### config.mk
export PLATFORM = asap7
export DESIGN_NAME = inst_ram_loader
export DESIGN_NICKNAME = d
export VERILOG_FILES = /design/src/rtl/inst_ram_loader.sv
export SDC_FILE = /design/constraint.sdc
export NUM_CORES = 1
export LEC_CHECK = 0
export BUFFER_PORTS_ARGS = -buffer_cell BUFx2_ASAP7_75t_R
export CAP_MARGIN = 0
export CORE_MARGIN = 2
export CORE_UTILIZATION = 40
export CORNER = WC
export CTS_CLUSTER_DIAMETER = 50
export DETAILED_ROUTE_END_ITERATION = 8
export REMOVE_ABC_BUFFERS = 1
export SLEW_MARGIN = 30
export SYNTH_ARGS = -nofsm -noshare
export SYNTH_HDL_FRONTEND = slang
export SYNTH_SLANG_ARGS = --single-unit
### constraint.sdc
# times in ps, capacitances in fF
create_clock -name i_clk -period 965 [get_ports i_clk]
set_input_delay 144.75 -clock i_clk [delete_from_list [all_inputs] [get_ports i_clk]]
set_output_delay 144.75 -clock i_clk [all_outputs]
set_load 10 [all_outputs]
### src/rtl/inst_ram_loader.sv
// Byte-stream loader that writes big-endian words into the instruction RAM and holds the CPU in
// reset until a load completes. Define LOADER_CHECKSUM_EN to add a trailing XOR checksum byte.
module inst_ram_loader #(
  parameter logic [31:0] BASE_ADDR = 32'h0000_0000,
  parameter int unsigned LEN_W     = 16,
  parameter int unsigned MAX_WORDS = 1024
) (
  input  logic             i_clk,
  input  logic             i_rst,
  input  logic             i_load_start,
  input  logic [LEN_W-1:0] i_load_len,
  input  logic             i_in_valid,
  input  logic [7:0]       i_in_data,
  output logic             o_in_ready,
  output logic             o_ram_we,
  output logic [31:0]      o_ram_addr,
  output logic [31:0]      o_ram_data,
  output logic             o_cpu_rst,
  output logic             o_load_done,
  output logic             o_load_err
);

  localparam logic [2:0] S_IDLE  = 3'd0;
  localparam logic [2:0] S_RECV  = 3'd1;
  localparam logic [2:0] S_WRITE = 3'd2;
  localparam logic [2:0] S_DONE  = 3'd3;
`ifdef LOADER_CHECKSUM_EN
  localparam logic [2:0] S_CHECK = 3'd4;
`endif

  logic [2:0]       r_state;
  logic [LEN_W-1:0] r_len;
  logic [LEN_W-1:0] r_word_cnt;
  logic [1:0]       r_byte_cnt;
  logic [23:0]      r_shift;
  logic [31:0]      r_ram_addr;
  logic [31:0]      r_ram_data;
  logic             r_cpu_rst;
`ifdef LOADER_CHECKSUM_EN
  logic [7:0]       r_xor;
  logic             r_err;
`endif

  logic             w_in_ready;
  logic             w_xfer;
  logic [LEN_W-1:0] w_len_clamped;
  logic [LEN_W-1:0] w_word_next;
  logic [31:0]      w_word_off;

`ifdef LOADER_CHECKSUM_EN
  assign w_in_ready = (r_state == S_RECV) || (r_state == S_CHECK);
`else
  assign w_in_ready = (r_state == S_RECV);
`endif
  assign w_xfer        = i_in_valid & w_in_ready;
  assign w_len_clamped = (32'(i_load_len) > MAX_WORDS) ? LEN_W'(MAX_WORDS) : i_load_len;
  assign w_word_next   = r_word_cnt + LEN_W'(1);
  // Byte offset of the current word; 32-bit add below wraps naturally.
  assign w_word_off    = 32'(r_word_cnt) << 2;

  always_ff @(posedge i_clk or posedge i_rst) begin
    if (i_rst) begin
      r_state    <= S_IDLE;
      r_len      <= '0;
      r_word_cnt <= '0;
      r_byte_cnt <= '0;
      r_shift    <= '0;
      r_ram_addr <= BASE_ADDR;
      r_ram_data <= '0;
      r_cpu_rst  <= 1'b1;
`ifdef LOADER_CHECKSUM_EN
      r_xor      <= '0;
      r_err      <= 1'b0;
`endif
    end else begin
      case (r_state)
        S_IDLE: begin
          if (i_load_start) begin
            r_len      <= w_len_clamped;
            r_word_cnt <= '0;
            r_byte_cnt <= '0;
            r_cpu_rst  <= 1'b1;
`ifdef LOADER_CHECKSUM_EN
            r_xor      <= '0;
            r_err      <= 1'b0;
            r_state    <= (w_len_clamped == '0) ? S_CHECK : S_RECV;
`else
            r_state    <= (w_len_clamped == '0) ? S_DONE : S_RECV;
`endif
          end
        end
        S_RECV: begin
          if (w_xfer) begin
            r_shift <= {r_shift[15:0], i_in_data};
`ifdef LOADER_CHECKSUM_EN
            r_xor   <= r_xor ^ i_in_data;
`endif
            if (r_byte_cnt == 2'd3) begin
              r_ram_data <= {r_shift, i_in_data};
              r_ram_addr <= BASE_ADDR + w_word_off;
              r_byte_cnt <= '0;
              r_state    <= S_WRITE;
            end else begin
              r_byte_cnt <= r_byte_cnt + 2'd1;
            end
          end
        end
        S_WRITE: begin
          r_word_cnt <= w_word_next;
          if (w_word_next == r_len) begin
`ifdef LOADER_CHECKSUM_EN
            r_state <= S_CHECK;
`else
            r_state <= S_DONE;
`endif
          end else begin
            r_state <= S_RECV;
          end
        end
`ifdef LOADER_CHECKSUM_EN
        S_CHECK: begin
          if (w_xfer) begin
            if (i_in_data != r_xor) r_err <= 1'b1;
            r_state <= S_DONE;
          end
        end
`endif
        S_DONE: begin
`ifdef LOADER_CHECKSUM_EN
          r_cpu_rst <= r_err;
`else
          r_cpu_rst <= 1'b0;
`endif
          r_state   <= S_IDLE;
        end
        default: r_state <= S_IDLE;
      endcase
    end
  end

  assign o_in_ready  = w_in_ready;
  assign o_ram_we    = (r_state == S_WRITE);
  assign o_ram_addr  = r_ram_addr;
  assign o_ram_data  = r_ram_data;
  assign o_cpu_rst   = r_cpu_rst;
  assign o_load_done = (r_state == S_DONE);
`ifdef LOADER_CHECKSUM_EN
  assign o_load_err  = r_err;
`else
  assign o_load_err  = 1'b0;
`endif

endmodule

### After elaboration in Yosys (flattened, before gate mapping)

Cells that the tools add are included.
W data, S select, Z words.

| word-level totals | value |
|---|---|
| flip-flop bits (word level) | 110 |
| input port bits | 28 |
| output and inout bits | 69 |
| word-level logic and storage cells | 47 |

| cells by class | value |
|---|---|
| add/subtract/negate cells | 2 |
| magnitude comparators | 1 |
| eq/ne operators | 8 |
| muxes and demuxes | 15 |
| bitwise logic cells | 1 |
| reductions and logical operators | 12 |

Operators by type and width:

| operator | count |
|---|---|
| $mux W16 | 2 |
| $pmux W16 S2 | 1 |
| $add A16 B1 Y16 const B | 1 |
| $eq A16 B16 Y1 | 1 |
| $gt A16 B11 Y1 const B | 1 |
| $logic_not A16 Y1 | 1 |
| $mux W2 | 5 |
| $mux W3 | 3 |
| $pmux W3 S3 | 1 |
| $reduce_and A3 Y1 | 3 |
| $reduce_and A2 Y1 | 4 |
| $eq A3 B2 Y1 const B | 2 |
| $reduce_bool A2 Y1 | 3 |
| $ne A2 B1 Y1 const B | 2 |
| $pmux W2 S2 | 1 |
| $eq A3 B1 Y1 const B | 1 |
| $logic_not A3 Y1 | 1 |
| $add A2 B1 Y2 const B | 1 |
| $eq A2 B2 Y1 const B | 1 |
| $ne A2 B2 Y1 const B | 1 |
| $pmux W1 S2 | 1 |
| $and A1 B1 Y1 | 1 |
| $mux W1 | 1 |

### Longest topological paths before layout

Gate-level depths: netlist of the first run.

| logic depth | value |
|---|---|
| depth in word-level cells | 6 |
| depth in mapped cells | 9 |
| mapped depth without buffers | 6 |

### Worst setup path after synthesis of the first run

No wires, ideal clock.

| timing | value |
|---|---|
| kind | reg2reg |
| start point | register r_word_cnt[3] |
| end point | register r_state[1] |
| library setup time | 33.8 ps |
| arrival | 504.4 ps |
| required time | 931.2 ps |
| path slack | 426.8 ps |
| cell stages (with the launch flop) | 9 |
| path buffers | 2 |
| clock period less this slack | 538.2 ps |
| cell sequence | DFFASRHQNx1 > OR4x1 > BUFx6f > OR4x1 > BUFx6f > OR4x1 > XNOR2x1 > AND5x1 > AO21x2 |

| between the ends | value |
|---|---|
| word-level cells in the longest chain between the ends | 4 |

RTL lines:

| item | line | text |
|---|---|---|
| from (decl) | 33 | `logic [LEN_W-1:0] r_word_cnt;` |
| from (signal assigned) | 109 | `r_word_cnt <= w_word_next;` |
| $add A16 B1 Y16 | 57 | `assign w_word_next = r_word_cnt + LEN_W'(1);` |
| $eq A16 B16 Y1 | 110 | `if (w_word_next == r_len) begin` |
| $mux W2 | 110 |  |
| $pmux W3 S3 | 76 | `case (r_state)` |
| to (signal assigned) | 88 | `r_state <= (w_len_clamped == '0) ? S_DONE : S_RECV;` |
| to (decl) | 31 | `logic [2:0] r_state;` |

No other way between the ends.
A chain may end at the register's enable or synchronous reset.

### Worst setup path after layout of the first run

| timing | value |
|---|---|
| start point | register r_state[1] |
| end point | output port o_ram_we |

| between the ends | value |
|---|---|
| word-level cells in the longest chain between the ends | 1 |

RTL lines:

| item | line | text |
|---|---|---|
| $eq A3 B2 Y1 | 142 | `assign o_ram_we = (r_state == S_WRITE);` |
| to (decl) | 15 | `output logic o_ram_we,` |

No other way between the ends.

==> results of run 1 <==
[path summary, 6_finish.rpt]
path	slack (ps)	end	start
worst max-delay path	252	o_ram_we	r_state[1]
worst min-delay path	54	o_ram_data[13]	i_rst
max in group asynchronous	762	o_cpu_rst	i_rst
min in group i_clk	72	r_len[8]	i_load_len[8]
worst min register to register	83	o_cpu_rst	o_cpu_rst
worst max register to register	378	r_state[1]	r_word_cnt[0]
[power by group through the flow]
stage	registers [µW]	logic, µW	clock network, µW
after floorplan	172	202	0
after detailed placement	175	246	0
final	171	244	58.7
after CTS	171	247	59.9
after global placement	174	243	0
after global routing	174	255	63.0
[flip-flops by register name, summed over array words and instances (netlist names)]
signal / cells
r_shift: 24
o_ram_addr: 16
o_ram_data: 32
r_len: 11
r_state: 2
o_cpu_rst: 1
r_word_cnt: 16
r_byte_cnt: 2
[cell type report]
class                           count  area share, %
Clock buffer                       13           1.86
Multi-Input combinational cell    277           32.2
Inverter                           75           3.76
Timing Repair Buffer               89           8.20
Clock inverter                      3          0.296
Tie cell                          121           5.97
Sequential cell                   104           44.5
Tap cell                          100           3.29
[cell families after synthesis]
kind of cell,after synthesis
AOI/OAI and AO/OA,136
xor gates and xnor gates,15
and+or+nand+nor,126
DFF,104
other,2
buffers and inverters,127
[placed cells by master, fill, tap and decap left out, drive strengths merged]
master	instances
TIELO	17
AO32	7
AND3	9
BUF	102
OR2	9
XNOR2	14
AOI21	17
AO21	21
OA33	1
OAI21	10
XOR2	1
DFFASRHQN	104
INV	78
AO22	10
OA21	64
AND5	2
TIEHI	104
OA211	2
AOI211	2
NAND2	61
AND4	2
NOR2	6
AND2	21
OAI22	2
OR3	5
OR5	3
OR4	8
[stage by stage]
stage,hold WS [ps],util (%)
after floorplan,80.4,-
after global placement,83.4,46.4
after detailed placement,84.5,46.7
after CTS,68.2,47.7
after global routing,47.1,48.1
final,54.1,48.1
[worst max-delay path: stages (launching register included)]
cell and delay, ps:
DFFASRHQNx1_ASAP7_75t_R 123, INVx1_ASAP7_75t_R 52, NAND2x1_ASAP7_75t_R 94, INVx1_ASAP7_75t_R 112
BUFx2_ASAP7_75t_R 88
[cells in the mapped netlist (all sizes together) (8+ instances only)]
cell / n
DFFASRHQN: 104
NAND2: 61
AND2: 21
AO21: 21
OR4: 8
XNOR2: 14
OAI21: 10
OR2: 9
BUF: 52
INV: 75
OA21: 64
AOI21: 17
AO22: 10
AND3: 9
[routing by layer]
layer	vias to the layer above	GRT usage, %	share of wire, %
M1	1834	-	-
M2	2744	12.8	41
M3	260	10.9	47
M4	48	2.01	8.5
M5	0	1.99	3.6
M6	0	0	0
M7	-	0	0
==> results list, run 1 <==
- Length of routed wiring on M2: 597 µm
- Multi-input combinational cell area: 28.5 µm²
- Setup clock skew after layout: 6.20 ps
- DR vias: 4886
- After layout, the worst path uses 73.9% of the clock period.
* Insertion delay of the later-clocked pin in the worst-skew pair: 96 ps
- Max-Slew Margin vs Limit: 41.1%
- TritonCTS built the clock tree.
- Simple logic cell fraction of the synthesized area: 15.1%
- The first global-routing pass estimated 2340 µm of wire.
- The clock passes through at most 2 buffers.
- Sink count of the clock tree: about 100
* Async set-or-reset flop fraction in the synthesized netlist: 100%
- Slew @ Worst Pin: 188 ps
- The biggest area contributor in the post-synthesis netlist is DFFASRHQNx1_ASAP7_75t_R.
* GRT Resource Usage Total: 5.64%
- Endpoint arrival time on the critical path: between 500 and 600 ps
- Std cell rows: 50
- Hold_buf cts: 0
- The die is 17.8 µm tall.
* Fin worst setup slack: 252 ps
* Number of buffers inserted by port buffering: 79
- DRC violation total after the first TritonRoute iteration: 85
* RSZ-0062 raised after global routing: false
- Clk root buf: BUFx4_ASAP7_75t_R
* Depth of the worst register-to-register path: 6
* Area of the placeable core: 184 µm²
- Summing all placed instances gives a cell area of 86.1 µm².
* Die X: 17.8 µm
* Fraction of power consumed by combinational cells: 51.5%
* Clock Power Share: 12.4%
- The flow ran to the end, and the final reports show no timing, DRC or antenna violations.
- M4 routed WL: ~120 µm
- After layout, the design draws a total of 474 µW.
- Share of power burned in registers: 36.1%
* Count of endpoints failing hold in the final timing report: 0
* Grt ovf: 0
* Effective utilization at floorplan: around two fifths
- Placed Instances: 764
- After technology mapping, the gate count stands at around 500.
- The number of setup buffers added after CTS is 0.
* Total wire length: 1460 µm
- CTS clk-pin slew, worst paths: 45 ps
* Area growth from synthesis to final layout: 17.1%
* #FFs+latches synth: 104
- Xor and xnor fraction of the mapped netlist area: 3.19%
- Number of antenna-violating nets in the routed design: 0
- DP Worst Slack: around 360 ps
- After synthesis, the mean cell area works out to roughly 0.15 µm².
- The die covers 315 µm².
* Share of total power consumed by net switching: 46.3%
* Largest net degree at the start of global routing: between 70 and 80
* Final Slew Violations: 0
- By area the synthesized netlist is led by DFFASRHQNx1_ASAP7_75t_R 52%, OA21x2_ASAP7_75t_R 8.6%, NAND2x1_ASAP7_75t_R 7.0%.
* Number of distinct library cells after synthesis: 35
* Number of inserted filler cells in the final layout: roughly 970
- Peak VDD IR: about 0.0015 V
- Post-layout nets: roughly 710
* Iteration count of the initial detailed-routing pass: 4
* Cell internal power dissipation: 254 µW
* Leakage: 0.819 µW
* Leading register cell type out of synthesis: DFFASRHQNx1_ASAP7_75t_R
- By area, the combinational part of the netlist is dominated by compound AO/OA/AOI/OAI gates.
* Ratio of cells with drive above 1 in the final layout: 32.3%
* Sequential-to-total area share from yosys stat: 52.0%
* Vias in the first global route: 4510
- The finished cells cover 88.7 µm².
- Once detailed placement completed, the half-perimeter wirelength came to 1110 µm.
- Post-CTS repair changed the size of 0 cells.
- Routed wirelength normalized by instance count: 1.87 µm
- Setup violations remaining at the end of the flow were counted as 0.
- Synthesized-area fraction occupied by ao, oa, aoi and oai cells: between 10% and 20%
- Derived from the worst setup path, the maximum achievable clock frequency is 1400 MHz.
- Of all nets on the critical path, the largest fanout is 13.
* Class of the tightest hold or removal check: in -> async
- Startpoint type of the worst setup path: flop
* Critical Path Sink Type: primary output
* M3 routed wirelength: 690 µm
- In the final timing run, aggregate negative setup slack is 0 ps.
- In this run the count of I/O pins placed on the die edge is 97.
- Per-cell via count in the routed design: 6.25
- The congestion estimate from routability-driven global placement came to 0.543.
- Type of the worst setup path: reg -> out
* Final critical-path required period: 713 ps
* Share of the synthesized area in the top cell type: 52.0%
* PD cells: 5340 mW/mm²
- Inserted Clock Buffers: 9
- Number of design rule violations left after detail routing: 0
- Ant diodes: 0
- NetSw: 219 µW
* Reported max-cap violation count: 0
- Warnings, synthesis: 1
- Area of all sequential standard cells: 39.4 µm²
- For this run, the number of standard cells in the final layout without fillers is 782.
- Critical Path RT: approximately 820 ps
* Adder-cell area share of the yosys netlist: 0%
- The H-tree was split into 3 levels.
- The cell area that synthesis handed to floorplanning was around 76 µm².
No activity file was read; power rests on OpenSTA's default activity.
==> inputs of run 2 (changes only) <==
Clock period 965 ps to 620 ps, I/O delays scaled along.
==> results list, run 2 (synthesis gave the netlist of run 1 again) <==
- Largest driver fanout on the critical path: 10 (-3)
- Post-route insts no fill: 791 (+1.2%)
* Peak clock frequency supported by timing: 1730 MHz
- Per-cell via count in the routed design: 6.15 (-1.6%)
* Longest Clk Path Bufs: 2 (unchanged)
- Die boundary height: 17.8 µm (unchanged)
* Post-cts gate resize count: 0 (unchanged)
- Reported max-cap violation count: 0 (unchanged)
- The number of detailed-routing iterations run before antenna repair is 4 (unchanged).
- PD cells: 8200 mW/mm² (+54%)
- The placer's final routability congestion estimate is 0.552 (+1.5%).
- Largest net degree at the start of global routing: 42 (-42%)
- The detailed placement HPWL came to 1120 µm (+0.55%).
- After layout, the minimum clock period comes to about 580 ps.
- Effective utilization at floorplan: 41.1% (unchanged)
- DR vias: 4862 (-0.49%)
* Clock Power Share: 12.2% (-0.2 points)
* Fraction of power consumed by combinational cells: 52.4% (+0.9 points)
- The number of remaining DRC errors was 0 (unchanged).
* Ratio of cells with drive above 1 in the final layout: 33.1% (+0.88 points)
- Insertion delay of the later-clocked pin in the worst-skew pair: 101 ps (+5 ps)
- Critical Path RT: 527 ps (-293 ps)
* TNS Setup: 0 ps (unchanged)
* Vias in the first global route: 4555 (+1.0%)
- Final Slew Violations: 0 (unchanged)
* Number of primary I/O pins: 97 (unchanged)
* Depth of the worst register-to-register path: 6 (unchanged)
- Slew @ Worst Pin: 185 ps (-3.93 ps)
- Cell internal power dissipation: 387 µW (+52%)
- The antenna diode instance count came to 0 (unchanged).
- CTS clk-pin slew, worst paths: 48 ps (+2 ps)
* Origin of the critical flop-to-flop path: r_word_cnt[7]
* Type of the worst setup path: reg -> out
- Clk root buf: BUFx4_ASAP7_75t_R
- Critical Path Sink Type: primary output
* Fin util: 48.8% (+0.67 points)
- Post-route cell area: 89.9 µm² (+1.4%)
* Post-layout nets: 714 (+1.3%)
- The number of flip-flops in the largest register was 32 (unchanged).
- Placed Instances: 774 (+1.3%)
* DRC violation total after the first TritonRoute iteration: 96 (+13%)
- The worst-case headroom to the max-slew limit is 42.3% (+1.2 points).
* Startpoint type of the worst setup path: flop
- GRT Resource Usage Total: 5.79% (+0.15 points)
- Peak VDD IR: 0.00198 V (+29%)
- The number of hold buffers added after CTS is 1 (+1).
- The total core area came to 184 µm² (unchanged).
* Maximum level of the CTS H-tree: 3 (unchanged)
- The count of nets left with antenna violations after detail routing is 0 (unchanged).
* Overall die area: 315 µm² (unchanged)
* Share of power burned in registers: 35.4% (-0.7 points)
- The switching share of power is 47.5% (+1.2 points).
* Die X: 17.8 µm (unchanged)
- The overall overflow remaining after global route came to 0 (unchanged).
- Setup repair bufs after CTS: 0 (unchanged)
- The final number of hold-violating endpoints is 0 (unchanged).
- RSZ-0062 raised after global routing: false
- Hold path startpoint: i_load_len[3]
* Sink count of the clock tree: 104 (unchanged)
* Leakage: 0.825 µW (+0.74%)
- The flow ran to the end, and the final reports show no timing, DRC or antenna violations.
- Class of the tightest hold or removal check: in -> reg
- Area growth from synthesis to final layout: 18.7%
- Hold Path Depth: 2
- The post-route worst hold slack was 15.8 ps (-38.3 ps).
- The global-route wire length before repair came to 2410 µm (+2.9%).
- Setup clock skew after layout: 8.28 ps (+2.08 ps)
* Top library cells by usage in the layout, fill and taps aside: 104 x DFFASRHQNx1_ASAP7_75t_R, 104 x TIEHIx1_ASAP7_75t_R, 91 x BUFx2_ASAP7_75t_R, 74 x INVx1_ASAP7_75t_R, 64 x OA21x2_ASAP7_75t_R
- Final count of negative-setup-slack endpoints: 0 (unchanged)
* Clock tree from TritonCTS: done
- NetSw: 350 µW (+60%)
* Period Utilization, post-route: 93.2%
- Endpoint arrival time on the critical path: 485 ps (-84 ps)
- Std cell rows: 50 (unchanged)
* Inserted Clock Buffers: 9 (unchanged)
- Launch point of the worst path: r_state[1]
- The sum of routed wire length over all layers came to 1490 µm (+1.8%).
- The post-place instance area is 87.2 µm² (+1.3%).
- Routed wirelength normalized by instance count: 1.88 µm (+0.62%)
- Number of buffers inserted by port buffering: 79 (unchanged)
run 2: cell types whose count changed in the layout (fill, tap and decap cells not counted), moves of 2 or more:
cell	delta
BUFx8_ASAP7_75t_R	-3
INVx3_ASAP7_75t_R	-2
BUFx2_ASAP7_75t_R	+10
CKINVDCx5p33_ASAP7_75t_R	+3
run 2: worst paths after layout:
path,to,slack (ps)
min in group asynchronous,o_ram_data[22],29
min reg2reg,o_cpu_rst,85
min,r_len[3],16
max reg2reg,r_state[1],79
max in group asynchronous,r_word_cnt[14],454
max,o_ram_we,42
run 2: worst max-delay path, stage by stage (launching register included):
cell	delay, ps
DFFASRHQNx1_ASAP7_75t_R	123
INVx1_ASAP7_75t_R	54
NAND2x1_ASAP7_75t_R	101
INVx1_ASAP7_75t_R	39
BUFx2_ASAP7_75t_R	65
run 2: final cells by class:
class	instances	area (µm²)
fill	964	94.5
sequential	104	39.4
multi-input combinational	277	28.5
timing repair buffer	98	7.80
tie	121	5.29
inverter	75	3.32
tap	100	2.92
clock inverter	6	1.52
clock buffer	10	1.12
run 2: metrics by stage:
step                      setup WS [ps]  power, µW
after floorplan                    -106        582
after CTS                          36.1        745
after global placement             89.4        653
after detailed placement           80.1        657
final                              42.0        738
after global routing               12.5        767
run 2: power groups by stage:
stage / registers (µW) / logic, µW / clock network (µW)
5_1_grt: 265 / 404 / 97.6
4_1_cts: 262 / 391 / 92.2
6_report: 261 / 386 / 89.9
3_5_place_dp: 267 / 390 / 0
2_1_floorplan: 267 / 315 / 0
3_3_place_gp: 266 / 387 / 0
run 2: routing by layer:
layer	share of wire, %	wire length, µm	up-vias	GRT usage (%)
M1	-	-	1852	-
M6	0	0	0	0
M3	45	677	232	10.4
M5	4.1	61	0	2.36
M4	7.4	111	54	2.02
M7	0	0	-	0
M2	43	639	2724	13.8
==> inputs of run 3 (changes only) <==
Settings changed: ABC_AREA set to 1, SLEW_MARGIN 30 to not set.
==> results list, run 3 <==
- Async set-or-reset flop fraction in the synthesized netlist: 100% (unchanged)
- The tree is rooted in a BUFx4_ASAP7_75t_R.
- The worst setup slack after placement was 97.0 ps (+16.9 ps).
* Leading register cell type out of synthesis: DFFASRHQNx1_ASAP7_75t_R
- Reported max-cap violation count: 0 (unchanged)
- The antenna diode instance count came to 0 (unchanged).
* Post-cts gate resize count: 0 (unchanged)
* Most common cell after layout, fill and taps aside: INVx1_ASAP7_75t_R
- First-pass GRT wire length: 2380 µm (-1.1%)
* Most crowded layer after global routing: M2
* Slack of the worst reg-to-reg path: 92 ps (+13 ps)
- Relative to the synthesized area, the layout overhead comes to 15.9%.
- Inserted Clock Buffers: 9 (unchanged)
- Largest register FFs: 32 (unchanged)
- Post-layout nets: 756 (+5.9%)
- Effective utilization at floorplan: 41.5% (+0.44 points)
- Peak clock frequency supported by timing: 1890 MHz (+9.5%)
- The post-place instance area is 87.9 µm² (+0.80%).
- The x dimension of the die came to 17.9 µm (+0.87%).
- Critical Path Sink Type: flop
- Class of the tightest hold or removal check: in -> reg
- Fin worst setup slack: 92.0 ps (+50.0 ps)
* Post-route cell area: 89.8 µm² (-0.18%)
* Cells after Synth: 564 (+11%)
- Routed wirelength normalized by instance count: 1.79 µm (-5.1%)
- Dominant cell by count in the synthesized netlist: INVx1_ASAP7_75t_R
* Count of endpoints failing hold in the final timing report: 0 (unchanged)
- Post-route insts no fill: 833 (+5.3%)
- Peak VDD IR: 0.00214 V (+7.9%)
- The maximum single-stage delay on the critical path was 137 ps (+14 ps).
* Vias in the first global route: 4525 (-0.66%)
* Largest cells by area after synthesis: DFFASRHQNx1_ASAP7_75t_R 51%, AO21x1_ASAP7_75t_R 10%, NOR2x1_ASAP7_75t_R 9.8%
- The final period utilization was 85.2% (-8.1 points).
- The clock tree buffer depth came to 2 (unchanged).
* DR vias: 5004 (+2.9%)
* Global routing usage on M4: 2.19% (+0.17 points)
- Synth cell count leaders: 107 x INVx1_ASAP7_75t_R, 104 x DFFASRHQNx1_ASAP7_75t_R, 89 x AO21x1_ASAP7_75t_R, 87 x NOR2x1_ASAP7_75t_R, 50 x BUFx2_ASAP7_75t_R
- #FFs+latches synth: 104 (unchanged)
- Area of the placeable core: 187 µm² (+1.2%)
- The placement row count was 50 (unchanged).
- The synthesized design spends more area on one cell type than any other, namely DFFASRHQNx1_ASAP7_75t_R.
- Placed Instances: 817 (+5.6%)
- The max-slew violation total from the final report came to 0 (unchanged).
- The largest individual stage delay along the critical path comes from the cell DFFASRHQNx1_ASAP7_75t_R.
* DRC violation total after the first TritonRoute iteration: 115 (+20%)
- Detail Placement HPWL: 1130 µm (+1.2%)
- Insertion delay of the later-clocked pin in the worst-skew pair: 99 ps (-2 ps)
- Top library cells by usage in the layout, fill and taps aside: 105 x INVx1_ASAP7_75t_R, 104 x DFFASRHQNx1_ASAP7_75t_R, 104 x TIEHIx1_ASAP7_75t_R, 89 x AO21x1_ASAP7_75t_R, 88 x BUFx2_ASAP7_75t_R
- Maximum level of the CTS H-tree: 3 (unchanged)
- Warnings, synthesis: 1 (unchanged)
- The area of the mapped netlist is 77.5 µm² (+2.3%).
- Syn_area_per_cell: 0.137 µm² (-7.5%)
- M2 capacity usage during global routing: 13.0% (-0.80 points)
* Iteration count of the initial detailed-routing pass: 4 (unchanged)
* Number of design rule violations left after detail routing: 0 (unchanged)
- The overall track demand over capacity in global routing came to 5.67% (-0.12 points).
- The detailed-route vias per instance is 6.01 (-2.3%).
- Number of antenna-violating nets in the routed design: 0 (unchanged)
* Max-Slew Margin vs Limit: 28.0% (-14 points)
- The actual transition at the worst max-transition pin is 231 ps (+46.0 ps).
- Type of the worst setup path: reg -> reg
- Setup repair after global routing left no endpoint under its margin.
* CTS clk-pin slew, worst paths: 47 ps (about the same)
* Largest driver fanout on the critical path: 7 (-3)
- Startpoint type of the worst setup path: flop
- Die boundary height: 17.9 µm (+0.87%)
* M3 track demand over resource in global routing: 10.6% (+0.15 points)
- The arrival time of data at the critical path endpoint was 598 ps (+113 ps).
- Share of the synthesized area in the top cell type: 50.9% (-1.2 points)
- Leakage: 0.797 µW (-3.4%)
* Grt ovf: 0 (unchanged)
* Critical Path RT: 690 ps (+163 ps)
* Total wire length: 1490 µm (about the same)
- Outcome: finished clean
- The placer's final routability congestion estimate came to 0.550 (-0.40%).
* PD cells: 7730 mW/mm² (-5.8%)
- Ratio of cells with drive above 1 in the final layout: 18.4% (-15 points)
- The setup skew after layout was 7.25 ps (-1.03 ps).
- Final count of negative-setup-slack endpoints: 0 (unchanged)
- The overall die area was 321 µm² (+1.8%).
- The number of hold buffers added after CTS came to 0 (-1).
* Number of inserted filler cells in the final layout: 997 (+3.4%)
- Sink count of the clock tree: 104 (unchanged)
* Fin util: 48.1% (-0.66 points)
- The post-CTS setup-driven buffer insertion count is 0 (unchanged).
- The part of the Yosys area used for sequential elements is 50.9% (-1.2 points).
- Number of primary I/O pins: 97 (unchanged)
* Number of buffers inserted by port buffering: 79 (unchanged)
- Crit-path most repeated cell: NOR2x2_ASAP7_75t_R
* Final critical-path required period: 528 ps (-50.0 ps)
* Number of distinct library cells after synthesis: 29 (-17%)
* Cell chain of the critical path: NOR2x2 -> NAND2x2 -> NOR2x2 -> NAND2x2 -> NOR2x2 -> XOR2x2 -> OAI21x1 -> NOR2x1 -> NAND3x1 -> AOI21x1
- TritonCTS built the clock tree.
- The maximum number of pins on one net before global-route repair is 52 (+24%).
-- run 3: layout make-up --
class / count / area, µm² / share of cell area (%)
Clock buffer: 11 / 1.17 / 1.30
Clock inverter: 5 / 0.685 / 0.763
Inverter: 110 / 4.91 / 5.47
Multi-Input combinational cell: 294 / 28.9 / 32.2
Sequential cell: 104 / 39.4 / 43.9
Tap cell: 100 / 2.92 / 3.25
Tie cell: 121 / 5.29 / 5.90
Timing Repair Buffer: 88 / 6.49 / 7.23
-- run 3: logic make-up (layout without fill, tap and decap cells) --
logic type	count (synthesis)	after routing	share of synthesized area (%)
AND/OR/NAND/NOR	158	158	19.6
XOR/XNOR	10	10	2.09
flip-flops	104	104	50.9
AO/OA/AOI/OAI	126	126	15.6
buffers and inverters	164	214	11.7
other	2	121	0.113
-- run 3: where the power goes --
part | switching [µW] | internal (µW) | total (µW) | leakage [µW]
Sequential | 37.6 | 211 | 249 | 0.219
Combinational | 249 | 112 | 362 | 0.551
Clock | 53.0 | 30.0 | 83.0 | 0.0270
Total | 339 | 353 | 694 | 0.797
-- run 3: path summary, 6_finish.rpt --
check / start / cells after the start / to
max reg2reg: r_word_cnt[1] / 10 / r_state[1]
max: r_word_cnt[1] / 10 / r_state[1]
min in group asynchronous: i_rst / 2 / o_ram_data[25]
max in group asynchronous: i_rst / 3 / r_len[7]
min reg2reg: o_cpu_rst / 1 / o_cpu_rst
min: i_in_data[7] / 2 / o_ram_data[7]
-- run 3: routing by layer --
| metal | wire length, µm | part of all wire (%) |
|---|---|---|
| M2 | 605 | 41 |
| M3 | 690 | 46 |
| M4 | 133 | 8.9 |
| M5 | 59 | 4.0 |
| M6 | 0 | 0 |
| M7 | 0 | 0 |
-- run 3: per-stage QoR --
stage	setup TNS, ps	power, µW	hold WS (ps)
floorplan	-13073	548	80.4
global placement	0	616	83.7
detailed placement	0	619	84.1
CTS	0	701	14.3
global route	0	721	9.97
finish	0	694	19.6
-- run 3: critical path: cells and delay by family, from the launching register on --
family	cells	cell delay, ps
xor+xnor	1	59
compound gates	2	37
simple gates	7	263
flops	1	137
